===== config.mk =====
export PLATFORM = asap7
export DESIGN_NAME = sync_fifo_param
export DESIGN_NICKNAME = d
export VERILOG_FILES = /design/src/rtl/sync_fifo_param.sv
export SDC_FILE = /design/constraint.sdc
export NUM_CORES = 1
export LEC_CHECK = 0
export BUFFER_PORTS_ARGS = -buffer_cell BUFx2_ASAP7_75t_R
export CAP_MARGIN = 20
export CORE_UTILIZATION = 30
export CORNER = TC
export CTS_CLUSTER_SIZE = 8
export DETAILED_ROUTE_END_ITERATION = 16
export HOLD_SLACK_MARGIN = 2.0
export SLEW_MARGIN = 20
export SYNTH_ARGS = -nofsm -noshare
export SYNTH_HDL_FRONTEND = slang
export SYNTH_SLANG_ARGS = --single-unit

===== constraint.sdc =====
# times in ps, capacitances in fF
create_clock -name clk -period 520 [get_ports clk]
set_clock_uncertainty 20 [all_clocks]
set_input_delay 52 -clock clk [delete_from_list [all_inputs] [get_ports clk]]
set_output_delay 52 -clock clk [all_outputs]
set_load 1 [all_outputs]

===== src/rtl/sync_fifo_param.sv =====
// Single-clock parametrised FIFO with wrap-around pointers, occupancy count,
// programmable almost-full/empty thresholds, sticky error flags and optional FWFT output.
module sync_fifo_param #(
  parameter int DATA_WIDTH = 8,
  parameter int FIFO_DEPTH = 8,
  parameter int PNTR_WIDTH = $clog2(FIFO_DEPTH),
  parameter int AF_LEVEL   = FIFO_DEPTH - 2,
  parameter int AE_LEVEL   = 2,
  parameter int FWFT       = 0
) (
  input  logic                  clk,
  input  logic                  rst,
  input  logic                  clr,
  input  logic                  we,
  input  logic [DATA_WIDTH-1:0] din,
  input  logic                  re,
  output logic [DATA_WIDTH-1:0] dout,
  output logic                  full,
  output logic                  empty,
  output logic                  almost_full,
  output logic                  almost_empty,
  output logic [PNTR_WIDTH:0]   count,
  output logic                  overflow,
  output logic                  underflow
);

  localparam logic [PNTR_WIDTH:0]   DEPTH_CNT = FIFO_DEPTH[PNTR_WIDTH:0];
  localparam logic [PNTR_WIDTH:0]   AF_CNT    = AF_LEVEL[PNTR_WIDTH:0];
  localparam logic [PNTR_WIDTH:0]   AE_CNT    = AE_LEVEL[PNTR_WIDTH:0];
  localparam logic [PNTR_WIDTH-1:0] PTR_ONE   = {{(PNTR_WIDTH-1){1'b0}}, 1'b1};
  localparam logic [PNTR_WIDTH:0]   CNT_ONE   = {{PNTR_WIDTH{1'b0}}, 1'b1};

  logic [DATA_WIDTH-1:0] mem [FIFO_DEPTH];
  logic [PNTR_WIDTH-1:0] w_ptr;
  logic [PNTR_WIDTH-1:0] r_ptr;
  logic [DATA_WIDTH-1:0] dout_reg;
  logic                  rd_ok;
  logic                  wr_ok;

  // Flags are pure decodes of the registered count.
  assign full         = (count == DEPTH_CNT);
  assign empty        = (count == {(PNTR_WIDTH+1){1'b0}});
  assign almost_full  = (count >= AF_CNT);
  assign almost_empty = (count <= AE_CNT);

  // In FWFT mode the head entry is presented directly; otherwise the read register drives dout.
  assign dout = (FWFT != 0) ? mem[r_ptr] : dout_reg;

  // Accept decisions from pre-edge state; a read frees room for a write into a full FIFO.
  always_comb begin
    rd_ok = 1'b0;
    wr_ok = 1'b0;
    if (re && !empty) begin
      rd_ok = 1'b1;
    end else begin
      rd_ok = 1'b0;
    end
    if (we && (!full || rd_ok)) begin
      wr_ok = 1'b1;
    end else begin
      wr_ok = 1'b0;
    end
  end

  // All FIFO state: storage, pointers, count, read register and sticky errors.
  always_ff @(posedge clk) begin
    if (!rst) begin
      w_ptr     <= {PNTR_WIDTH{1'b0}};
      r_ptr     <= {PNTR_WIDTH{1'b0}};
      count     <= {(PNTR_WIDTH+1){1'b0}};
      dout_reg  <= {DATA_WIDTH{1'b0}};
      overflow  <= 1'b0;
      underflow <= 1'b0;
    end else if (clr) begin
      w_ptr     <= {PNTR_WIDTH{1'b0}};
      r_ptr     <= {PNTR_WIDTH{1'b0}};
      count     <= {(PNTR_WIDTH+1){1'b0}};
      overflow  <= 1'b0;
      underflow <= 1'b0;
    end else begin
      if (wr_ok) begin
        mem[w_ptr] <= din;
        w_ptr      <= w_ptr + PTR_ONE;
      end
      if (rd_ok) begin
        r_ptr <= r_ptr + PTR_ONE;
        if (FWFT == 0) begin
          dout_reg <= mem[r_ptr];
        end
      end
      case ({wr_ok, rd_ok})
        2'b10:   count <= count + CNT_ONE;
        2'b01:   count <= count - CNT_ONE;
        default: count <= count;
      endcase
      if (we && !wr_ok) begin
        overflow <= 1'b1;
      end
      if (re && !rd_ok) begin
        underflow <= 1'b1;
      end
    end
  end

endmodule


Word-level counts from Yosys, hierarchy flattened
Memory sizes are Yosys's and may differ from the RTL's. A register that Yosys moved wholly into a read port is not among the register bits.
Cells that the tools add are included.
{"block": "word_totals", "register_bits": 12, "mem_bits_rw": 64, "in_bits": 13, "output_inout_bits": 18, "word_cells": 38, "memories": 1}
{"memory": "mem", "words": 8, "word_bits": 8, "read_ports": 1, "rd_ports_with_merged_regs": 1, "wr": 1, "line": "33", "source": "logic [DATA_WIDTH-1:0] mem [FIFO_DEPTH];"}
{"block": "classes", "n_addsub": 4, "magnitude_cmp": 2, "eq_ne": 3, "muxes": 7, "n_bitwise": 2, "reduce_logical": 14}
{"op": "$pmux 4 s2", "count": 1}
{"op": "$add 3x1->3 const B", "count": 2}
{"op": "$mux 1", "count": 6}
{"op": "$logic_not 1->1", "count": 5}
{"op": "$add 4x1->4 const B", "count": 1}
{"op": "$eq 4x4->1 const B", "count": 1}
{"op": "$ge 4x3->1 const B", "count": 1}
{"op": "$le 4x2->1 const B", "count": 1}
{"op": "$logic_and 1x1->1", "count": 4}
{"op": "$logic_not 4->1", "count": 1}
{"op": "$sub 4x1->4 const B", "count": 1}
{"op": "$eq 2x1->1 const B", "count": 1}
{"op": "$eq 2x2->1 const B", "count": 1}
{"op": "$not 1->1", "count": 2}
{"op": "$reduce_and 2->1", "count": 1}
{"op": "$reduce_bool 2->1", "count": 1}
{"op": "$reduce_or 2->1", "count": 1}
{"op": "$logic_or 1x1->1", "count": 1}

Longest topological paths before layout
Gate-level depths: netlist (run 1).
{"block": "depth", "depth_word": 11, "depth_mapped": 10}

Worst setup path after synthesis (run 1)
Ideal clock, no wire load.
{"block": "synth_timing", "path_type": "reg2reg", "from": "register count[1]", "to": "register count[2]", "arrival_ps": 295.7, "t_required_ps": 494.3, "setup_slack_ps": 198.6, "stages_incl_launch_ff": 11, "path_buffers": 2, "period_less_slack_ps": 321.4, "cell_sequence": "DFFHQNx1 > BUFx6f > AND4x2 > BUFx6f > INVx1 > AND3x1 > FAx1 > INVx1 > OR4x2 > AND5x1 > AO21x2"}
{"block": "synth_via", "elab_chain_len": 9, "elab_cells_between_ends": 15}
{"item": "from (decl)", "line": "22", "source": "output logic [PNTR_WIDTH:0] count,"}
{"item": "from (signal assigned)", "line": "70", "source": "count <= {(PNTR_WIDTH+1){1'b0}};"}
{"item": "from (signal assigned)", "line": "77", "source": "count <= {(PNTR_WIDTH+1){1'b0}};"}
{"item": "from (signal assigned)", "line": "92", "source": "2'b10: count <= count + CNT_ONE;"}
{"item": "$logic_not 4->1 (*)", "line": "42", "source": "assign empty = (count == {(PNTR_WIDTH+1){1'b0}});"}
{"item": "net empty", "line": "19", "source": "output logic empty,"}
{"item": "$logic_not 1->1 (*)", "line": "53", "source": "if (re && !empty) begin"}
{"item": "$logic_and 1x1->1 (*)", "line": "53"}
{"item": "$mux 1 (*)", "line": "53"}
{"item": "$logic_or 1x1->1", "line": "58", "source": "if (we && (!full || rd_ok)) begin"}
{"item": "$logic_and 1x1->1", "line": "58"}
{"item": "$mux 1", "line": "58"}
{"item": "$eq 2x1->1 / $eq 2x2->1 (equally long branches)", "line": "91", "source": "case ({wr_ok, rd_ok})"}
{"item": "$pmux 4 s2 / $reduce_bool 2->1 (equally long branches)"}
The timed path passes the listed nets; every way through them passes the cells marked *.
A chain may end at the register's enable or synchronous reset.

Final worst setup path (run 1)
{"block": "layout_timing", "from": "register count[0]", "to": "register count[2]"}
{"block": "layout_via", "elab_chain_len": 9, "elab_cells_between_ends": 15}
{"item": "$logic_not 4->1", "line": "42"}
{"item": "$logic_not 1->1", "line": "53"}
{"item": "$logic_and 1x1->1", "line": "53"}
{"item": "$mux 1", "line": "53"}
{"item": "$logic_or 1x1->1", "line": "58"}
{"item": "$logic_and 1x1->1", "line": "58"}
{"item": "$mux 1", "line": "58"}
{"item": "$eq 2x1->1 / $eq 2x2->1 (equally long branches)", "line": "91"}
{"item": "$pmux 4 s2 / $reduce_bool 2->1 (equally long branches)"}
Parallel ways exist; a longest one is shown, timed or not.

==> results of run 1 <==
[per-layer routing]
| layer | vias to the layer above | wire, µm | global-route usage |
|---|---|---|---|
| M7 | - | 0 | 0 |
| M6 | 0 | 0 | 0 |
| M5 | 0 | 35 | 0.0175 |
| M4 | 33 | 96 | 0.0160 |
| M3 | 204 | 637 | 0.118 |
| M2 | 2352 | 528 | 0.141 |
| M1 | 1722 | - | - |
[worst max-delay path: stages, from the launching register on]
cell      delay (ps)
DFFHQNx1          91
AND4x2            63
INVx1             12
AND3x1            21
FAx1              32
INVx1             14
OR4x2             49
AND5x1            27
AO21x2            24
[worst min path at each step]
stage / to / slack [ps]
6_report: mem[6][4] / 8
5_1_grt: mem[3][1] / 5
4_1_cts: mem[3][1] / 6
3_5_place_dp: dout[1] / 44
3_3_place_gp: dout[0] / 44
2_1_floorplan: mem[7][0] / 43
[power by group through the flow]
stage               sequential, W  combinational, W  clock [W]
global route             0.000212         0.0000528   0.000134
global placement         0.000220         0.0000493          0
floorplan                0.000219         0.0000436          0
detailed placement       0.000220         0.0000498          0
CTS                      0.000212         0.0000501   0.000127
finish                   0.000212         0.0000500   0.000126
[cells by family (layout without fill, tap and decap cells)]
kind of cell    Yosys count  in the layout  share of synthesized area
compound gates          120            120                      0.203
fa+ha+maj                 1              1                    0.00331
simple gates            169            169                      0.269
xor+xnor                  2              2                    0.00545
flops                    84             84                      0.398
buf+inv                 122            139                      0.122
[synth_stat cells, drive strengths merged]
master   n
AND2     7
AND3    46
AND4    17
AND5     5
AO21    53
AO22     1
AO32     9
BUF     33
DFFHQN  84
FA       1
INV     89
NAND2   39
NAND3    4
NOR2     6
OA21    19
OA211   34
OAI21    4
OR3     36
OR4      6
OR5      3
XNOR2    1
XOR2     1
[stage by stage]
step	hold slack (ps)	instances	setup slack [ps]	cell area [µm²]	total power (W)
floorplan	43.3	498	199	61.6	0.000262
global placement	44.0	603	174	63.7	0.000269
detailed placement	44.1	603	169	63.7	0.000270
CTS	6.31	619	168	65.7	0.000389
global route	5.28	619	154	65.7	0.000399
finish	7.61	619	165	65.7	0.000388
[cell type report]
cell class	instances	area, µm²	area share
multi-input combinational	292	29.6	0.450
sequential	84	24.5	0.373
inverter	89	3.94	0.0599
tap	104	3.03	0.0462
timing repair buffer	34	2.60	0.0395
clock buffer	11	1.33	0.0202
clock inverter	5	0.714	0.0109
==> flow_summary.toml, run 1 <==
[clock_tree]
clockRootBuffer = "BUFx4"
cts_sinks = 84
ctsHoldBuffers = 0
clk_latency_ps = 67
path_clk_slew_ps = 28
h-tree-depth = 3
cts_resized = 0
ctsLongestPathBuffers = 2
cts_buffers = 9
cts_tree = "built"
cts_setup_buffers = 0

[detailed_routing]
drt_iter0_drc = 81
drtAntennaViolNets = 0
drc = 0
wl_um = 1300
viasPerCell = 6.96
num_vias = 4311
dr.pass1.iters = 4
wire_per_inst_um = 2.10

[timing]
slew_viol_final = 0
slew_headroom = 0.367
hold_violations = 0
rsz0062_at_grt = "no"
finalSetupViolCount = 0
tns_ps = 0
tightest_slew_ps = 203
max_freq_ghz = 2.82
min_period_ps = 355
post-route-period-util = 0.682

[critical_path]
worstSetupPathType = "flop to flop"
critPathLaunch = "count[0]"
crit_arrival_ps = 402
reg2reg_to = "count[2]"
start_kind = "flop"
r2r_slack_ps = 165
cp_max_fo = 9
rr_startpoint = "count[0]"
worst-r2r-cell-count = 8
setup.worst_path.end_class = "flop"
worstPathRequired_ps = 567
setup.worst_path.end = "count[2]"

[hold_path]
hold_depth = 3
min_path_type = "primary input to flop"
hp-start = "din[4]"

[grt]
grt_pass1_wl_um = 2040
grt_pass1_vias = 3980
grt_max_degree = 68
overflow = 0
grt_usage = 0.0602

[pwr]
p_sw_w = 0.000103
p_comb_frac = 0.129
switching_share = 0.265
p_clk_frac = 0.326
p_leak_nw = 62.7
p_int_w = 0.000285
power-per-cell-area_nw_per_um2 = 5910
vdd_drop_max_uv = 1440
seqPwrFrac = 0.545

[logic_synthesis]
synth_top_area_cell = "DFFHQNx1"
synthCells = 498
yosysSeqAreaShare = 0.398
syn_area_per_cell_um2 = 0.124
synth_warnings = 1
synth_area_um2 = 61.6
synth_top_area_frac = 0.398
synth_cell_types = 35
synth.net_count = 512
ys_seq_elements = 84
synth_area_leaders = "DFFHQNx1 (40%), AND3x1 (6.5%), OA211x2 (6.4%)"

[finish]
layout.nets = 524
diodes = 0
drive_gt1_frac = 0.291
syn_to_final_growth_pct = 6.70
layout.cells.most_common = "INVx1"
nFillCells = 963
largest_register_ff_count = 64
final_cell_mix = "INVx1 (86), DFFHQNx1 (83), AND3x1 (46)"
fin_util = 0.328

[place]
dp_hpwl_um = 875
numPortBuffers = 30
place_congestion = 0.538

[floorplan]
die_x_um = 16.3
io_pins = 31
die-area_um2 = 267
rows = 52
coreArea_um2 = 200
die_y_um = 16.3
start_util = 0.308

[outcome]
outcome = "finished clean"

[job]
maxCapViolCount = 0
Note: power is estimated with default switching activity, not from simulation.
==> run 2, diff against run 1 <==
Clock period 520 ps to 340 ps, I/O delays scaled along.
==> run 2 against run 1 <==
Clock power rose by 66%. Register-to-register slack got worse by 130 ps. Clock-buffer cell count rose by 2. Die area did not move. Sequential power rose by 52%. Total power rose by 58%. Combinational power rose by 63%. Fmax rose by 17%. Worst setup slack got worse by 130 ps. Wire length rose by 2.2%. Critical endpoint is now mem[1][6]. Highest routed layer unchanged.
==> flow_summary.toml, run 2 (synthesis gave the netlist of run 1 again) <==
[outcome]
outcome = "finished clean"

[pwr]
vdd_drop_max_uv = 1920
power-per-cell-area_nw_per_um2 = 9150
seqPwrFrac = 0.526
p_comb_frac = 0.133
p_int_w = 0.000460
p_sw_w = 0.000154
switching_share = 0.251
p_leak_nw = 65.0
p_clk_frac = 0.341

[hold_path]
hold_depth = 3
min_to = "w_ptr[0]"
hp-start = "we"
min_path_type = "primary input to flop"

[critical_path]
path_cells = "BUFx3, NAND3x2, OR3x2, BUFx6f, NAND2x2, AO21x2"
crit_arrival_ps = 337
slowest_delay_ps = 60
start_kind = "flop"
path_buf_inv = 2
critPathSlowestCell = "DFFHQNx1"
worst-r2r-cell-count = 6
worstPathRequired_ps = 374
r2r_slack_ps = 37
setup.worst_path.end_class = "flop"
worstSetupPathType = "flop to flop"
reg2reg_to = "mem[1][6]"
cpLargestDelayFamily = "simple AND/OR/NAND/NOR gates"
rr_startpoint = "count[1]"
cp_max_fo = 38

[timing]
slew_headroom = 0.483
slew_viol_final = 0
hold_violations = 0
finalSetupViolCount = 0
max_freq_ghz = 3.30
post-route-period-util = 0.892
min_period_ps = 303
tns_ps = 0
tightest_slew_ps = 165
rsz0062_at_grt = "no"

[detailed_routing]
drtAntennaViolNets = 0
wl_um = 1330
m2_length_um = 544
drt_iter0_drc = 102
top_layer_used = "M5"
wire_per_inst_um = 2.09
dr.pass1.iters = 4
viasPerCell = 7.01
wl_m4_um = 79
num_vias = 4452
m3_length_um = 662
drc = 0

[floorplan]
die-area_um2 = 267
io_pins = 31
die_x_um = 16.3
die_y_um = 16.3
start_util = 0.308
coreArea_um2 = 200
rows = 52

[clock_tree]
cts_tree = "built"
path_clk_slew_ps = 26
cts_buffers = 9
clockRootBuffer = "BUFx4"
cts_sinks = 84
ctsLongestPathBuffers = 2
h-tree-depth = 3
clk_latency_ps = 66
cts_setup_buffers = 0

[grt]
overflow = 0
grt_max_degree = 68
grt_pass1_vias = 4046
grt_usage = 0.0618
grt_pass1_wl_um = 2070

[finish]
layout.nets = 540
nFillCells = 945
syn_to_final_growth_pct = 8.83
final_cell_mix = "INVx1 (86), DFFHQNx1 (83), AND3x1 (46)"
fin_util = 0.335
drive_gt1_frac = 0.313
largest_register_ff_count = 64
layout.cells.most_common = "INVx1"
diodes = 0

[place]
dp_hpwl_um = 923
place_congestion = 0.548
numPortBuffers = 30

[job]
maxCapViolCount = 0
[run 2: cell types whose count changed in the layout (fill, tap and decap cells not counted)]
| cell | previous run | this run |
|---|---|---|
| BUFx10 | 2 | 1 |
| BUFx2 | 30 | 41 |
| BUFx24 | 0 | 1 |
| BUFx3 | 3 | 8 |
| BUFx4f | 0 | 1 |
| BUFx6f | 1 | 2 |
| CKINVDCx6p67 | 1 | 0 |
| INVx3 | 2 | 1 |
[run 2: timing repair]
action                                 4_1_cts  5_1_grt
endpoints found under the hold margin       56        0
hold buffers                                10        0
resized for setup                            0        0
[run 2: cell type report]
type,instances,area (µm²),share of cell area
multi-input combinational,292,29.6,0.442
tap,104,3.03,0.0452
inverter,89,3.94,0.0587
clock buffer,13,1.75,0.0261
clock inverter,3,0.292,0.00435
timing repair buffer,50,3.91,0.0583
sequential,84,24.5,0.366
[run 2: worst max-delay path by stage]
stage,slack [ps],to,depth (start not counted),startpoint
floorplan,19,count[2],10,count[1]
global placement,47,count[2],8,we
detailed placement,36,count[2],8,we
CTS,45,count[2],8,count[1]
global route,35,mem[1][1],6,count[1]
finish,37,mem[1][6],6,count[1]
[run 2: worst reg2reg max path, stage by stage (launching register included)]
cell      delay [ps]
DFFHQNx1          60
BUFx3             31
NAND3x2           17
OR3x2             46
BUFx6f            34
NAND2x2           56
AO21x2            30
[run 2: routing by layer]
layer	vias up	global-route usage
M1	1754	-
M2	2420	0.144
M3	236	0.124
M4	42	0.0116
M5	0	0.0215
M6	0	0
M7	-	0
[run 2: power groups by stage]
stage                     registers (W)  logic [W]  clock network (W)
final                          0.000323  0.0000814           0.000209
after global routing           0.000323  0.0000857           0.000221
after CTS                      0.000323  0.0000815           0.000212
after detailed placement       0.000336  0.0000791                  0
after global placement         0.000336  0.0000784                  0
after floorplan                0.000335  0.0000666                  0
[run 2: metrics by stage]
step	area (µm²)	std cells	worst slack, ps	hold slack, ps	total power [W]
CTS	67.0	635	45.3	4.42	0.000616
global route	67.0	635	35.2	6.78	0.000630
global placement	64.3	609	46.8	43.6	0.000414
detailed placement	64.3	609	35.7	43.7	0.000415
floorplan	61.6	498	18.6	32.5	0.000401
finish	67.0	635	36.8	6.98	0.000614
==> run 3, diff against run 2 <==
Settings changed: ABC_AREA set to 1.
==> run 3 against run 2 <==
Worst setup slack got worse by 18 ps. Core utilization increased by 0.18 points. Total power up 0.52%. Wire length increased by 0.30%. Critical endpoint is now mem[6][3]. Largest cell class unchanged. Largest power group unchanged.
==> flow_summary.toml, run 3 <==
[timing]
slew_viol_final = 0
setup_ws_ps = 19.0
finalSetupViolCount = 0
max_freq_ghz = 3.11
tns_ps = 0
hold_violations = 0
slew_headroom = 0.618
rsz0062_at_grt = "no"
min_period_ps = 321
post-route-period-util = 0.944
tightest_slew_ps = 122

[place]
dpl_cell_area_um2 = 75.1
dp_hpwl_um = 969
numPortBuffers = 30
dp_slack_ps = 23.4
place_congestion = 0.533

[clock_tree]
h-tree-depth = 3
cts_resized = 0
cts_tree = "built"
clk_latency_ps = 67
cts_sinks = 84
path_clk_slew_ps = 27
clockRootBuffer = "BUFx4"
ctsLongestPathBuffers = 2
cts_buffers = 9

[logic_synthesis]
synth_cell_types = 25
synth_area_leaders = "DFFHQNx1 (35%), OAI21x1 (15%), NAND2x1 (13%)"
synth-async-reset-ratio = 0
ys.flop_type = "DFFHQNx1"
synthCells = 579
synth.net_count = 593
ys_seq_elements = 84
syn_area_per_cell_um2 = 0.122
yosysSeqAreaShare = 0.347
synth_commonest_cells = "NAND2x1 (107), INVx1 (100), OAI21x1 (93), DFFHQNx1 (84), NAND3x1 (40)"
synth_top_area_cell = "DFFHQNx1"
synth_top_area_frac = 0.347
synth_most_common_cell = "NAND2x1"
synth_warnings = 1
synth_area_um2 = 70.7

[finish]
largest_register_ff_count = 64
diodes = 0
syn_to_final_growth_pct = 10.1
layout.nets = 633
fin_area_um2 = 77.8
drive_gt1_frac = 0.184
layout.cells.most_common = "NAND2x1"
nFillCells = 1102
final_cell_mix = "NAND2x1 (107), INVx1 (100), OAI21x1 (93)"

[pwr]
p_leak_nw = 67.5
power-per-cell-area_nw_per_um2 = 7930
vdd_drop_max_uv = 2580

[grt]
grt_max_degree = 37
grt_pass1_wl_um = 2110
overflow = 0
grt_usage = 0.0564
grt_pass1_vias = 3958

[detailed_routing]
wire_per_inst_um = 1.81
num_vias = 4474
drtAntennaViolNets = 0
wl_um = 1330
viasPerCell = 6.08
drt_iter0_drc = 47
dr.pass1.iters = 3
drc = 0

[critical_path]
path_buf_inv = 1
start_kind = "flop"
worstPathRequired_ps = 373
crit_arrival_ps = 354
slowest_delay_ps = 72
critPathSlowestCell = "DFFHQNx1"
cpLargestDelayFamily = "simple AND/OR/NAND/NOR gates"
worstSetupPathType = "flop to flop"
cp_max_fo = 32
setup.worst_path.end_class = "flop"
path_cells = "NAND2x2, NOR2x2, AOI21x1, NAND2x1, NOR2x2, BUFx6f, NAND3x1, NAND2x1"

[floorplan]
rows = 56
die_y_um = 17.3
die-area_um2 = 301
coreArea_um2 = 231
io_pins = 31
die_x_um = 17.3
start_util = 0.306

[hold_path]
min_path_type = "primary input to flop"

[outcome]
outcome = "finished clean"

[job]
maxCapViolCount = 0
## run 3: final timing paths
kind	startpoint	to	slack, ps	cells after the start
max	count[0]	mem[6][3]	19	8
min	din[4]	mem[2][4]	4	4
max reg2reg	count[0]	mem[6][3]	19	8
min reg2reg	mem[0][5]	mem[0][5]	40	3
## run 3: cell families (layout without fill, tap and decap cells)
group | count (synthesis) | count (layout) | synth area share
adder cells (fa/ha/maj) | 1 | 1 | 0.00289
flip-flops | 84 | 84 | 0.347
buffers and inverters | 141 | 186 | 0.110
AND/OR/NAND/NOR | 182 | 182 | 0.273
AO/OA/AOI/OAI | 170 | 170 | 0.265
XOR/XNOR | 1 | 1 | 0.00227
## run 3: worst reg2reg max path, stage delays in order, from the launching register on
cell and delay [ps]:
DFFHQNx1 72, NAND2x2 31, NOR2x2 19, AOI21x1 26, NAND2x1 24, NOR2x2 19, BUFx6f 42, NAND3x1 38
NAND2x1 17
## run 3: layout make-up
class | instances | area (µm²) | share of cell area
repair buffers | 64 | 5.18 | 0.0665
clock buffers | 13 | 1.43 | 0.0184
flip-flops and latches | 84 | 24.5 | 0.315
well taps | 112 | 3.27 | 0.0420
multi-input cells | 354 | 38.4 | 0.494
inverters | 106 | 4.80 | 0.0617
clock inverters | 3 | 0.219 | 0.00281
## run 3: routing by layer
metal	up-vias	GRT usage	wire, µm
M5	0	0.0137	23
M3	139	0.0964	575
M1	1899	-	-
M6	0	0	0
M4	17	0.0206	85
M7	-	0	0
M2	2419	0.147	646
## run 3: timing repair
action	4_1_cts	5_1_grt
setup buffers	0	0
hold buffers	14	1
endpoints found under the hold margin	76	2
## run 3: metrics by stage
stage               instances  hold slack [ps]   util  power [W]
finish                    736             3.53  0.337   0.000617
global route              736             2.30  0.337   0.000636
CTS                       735             2.02  0.336   0.000620
detailed placement        705             40.6  0.325   0.000448
global placement          705             40.0  0.325   0.000447
floorplan                 579             30.1      -   0.000433
## run 3: report_power, final
| group | switching (W) | internal (W) |
|---|---|---|
| logic | 0.0000679 | 0.0000426 |
| registers | 0.00000800 | 0.000318 |
| clock network | 0.000103 | 0.0000770 |
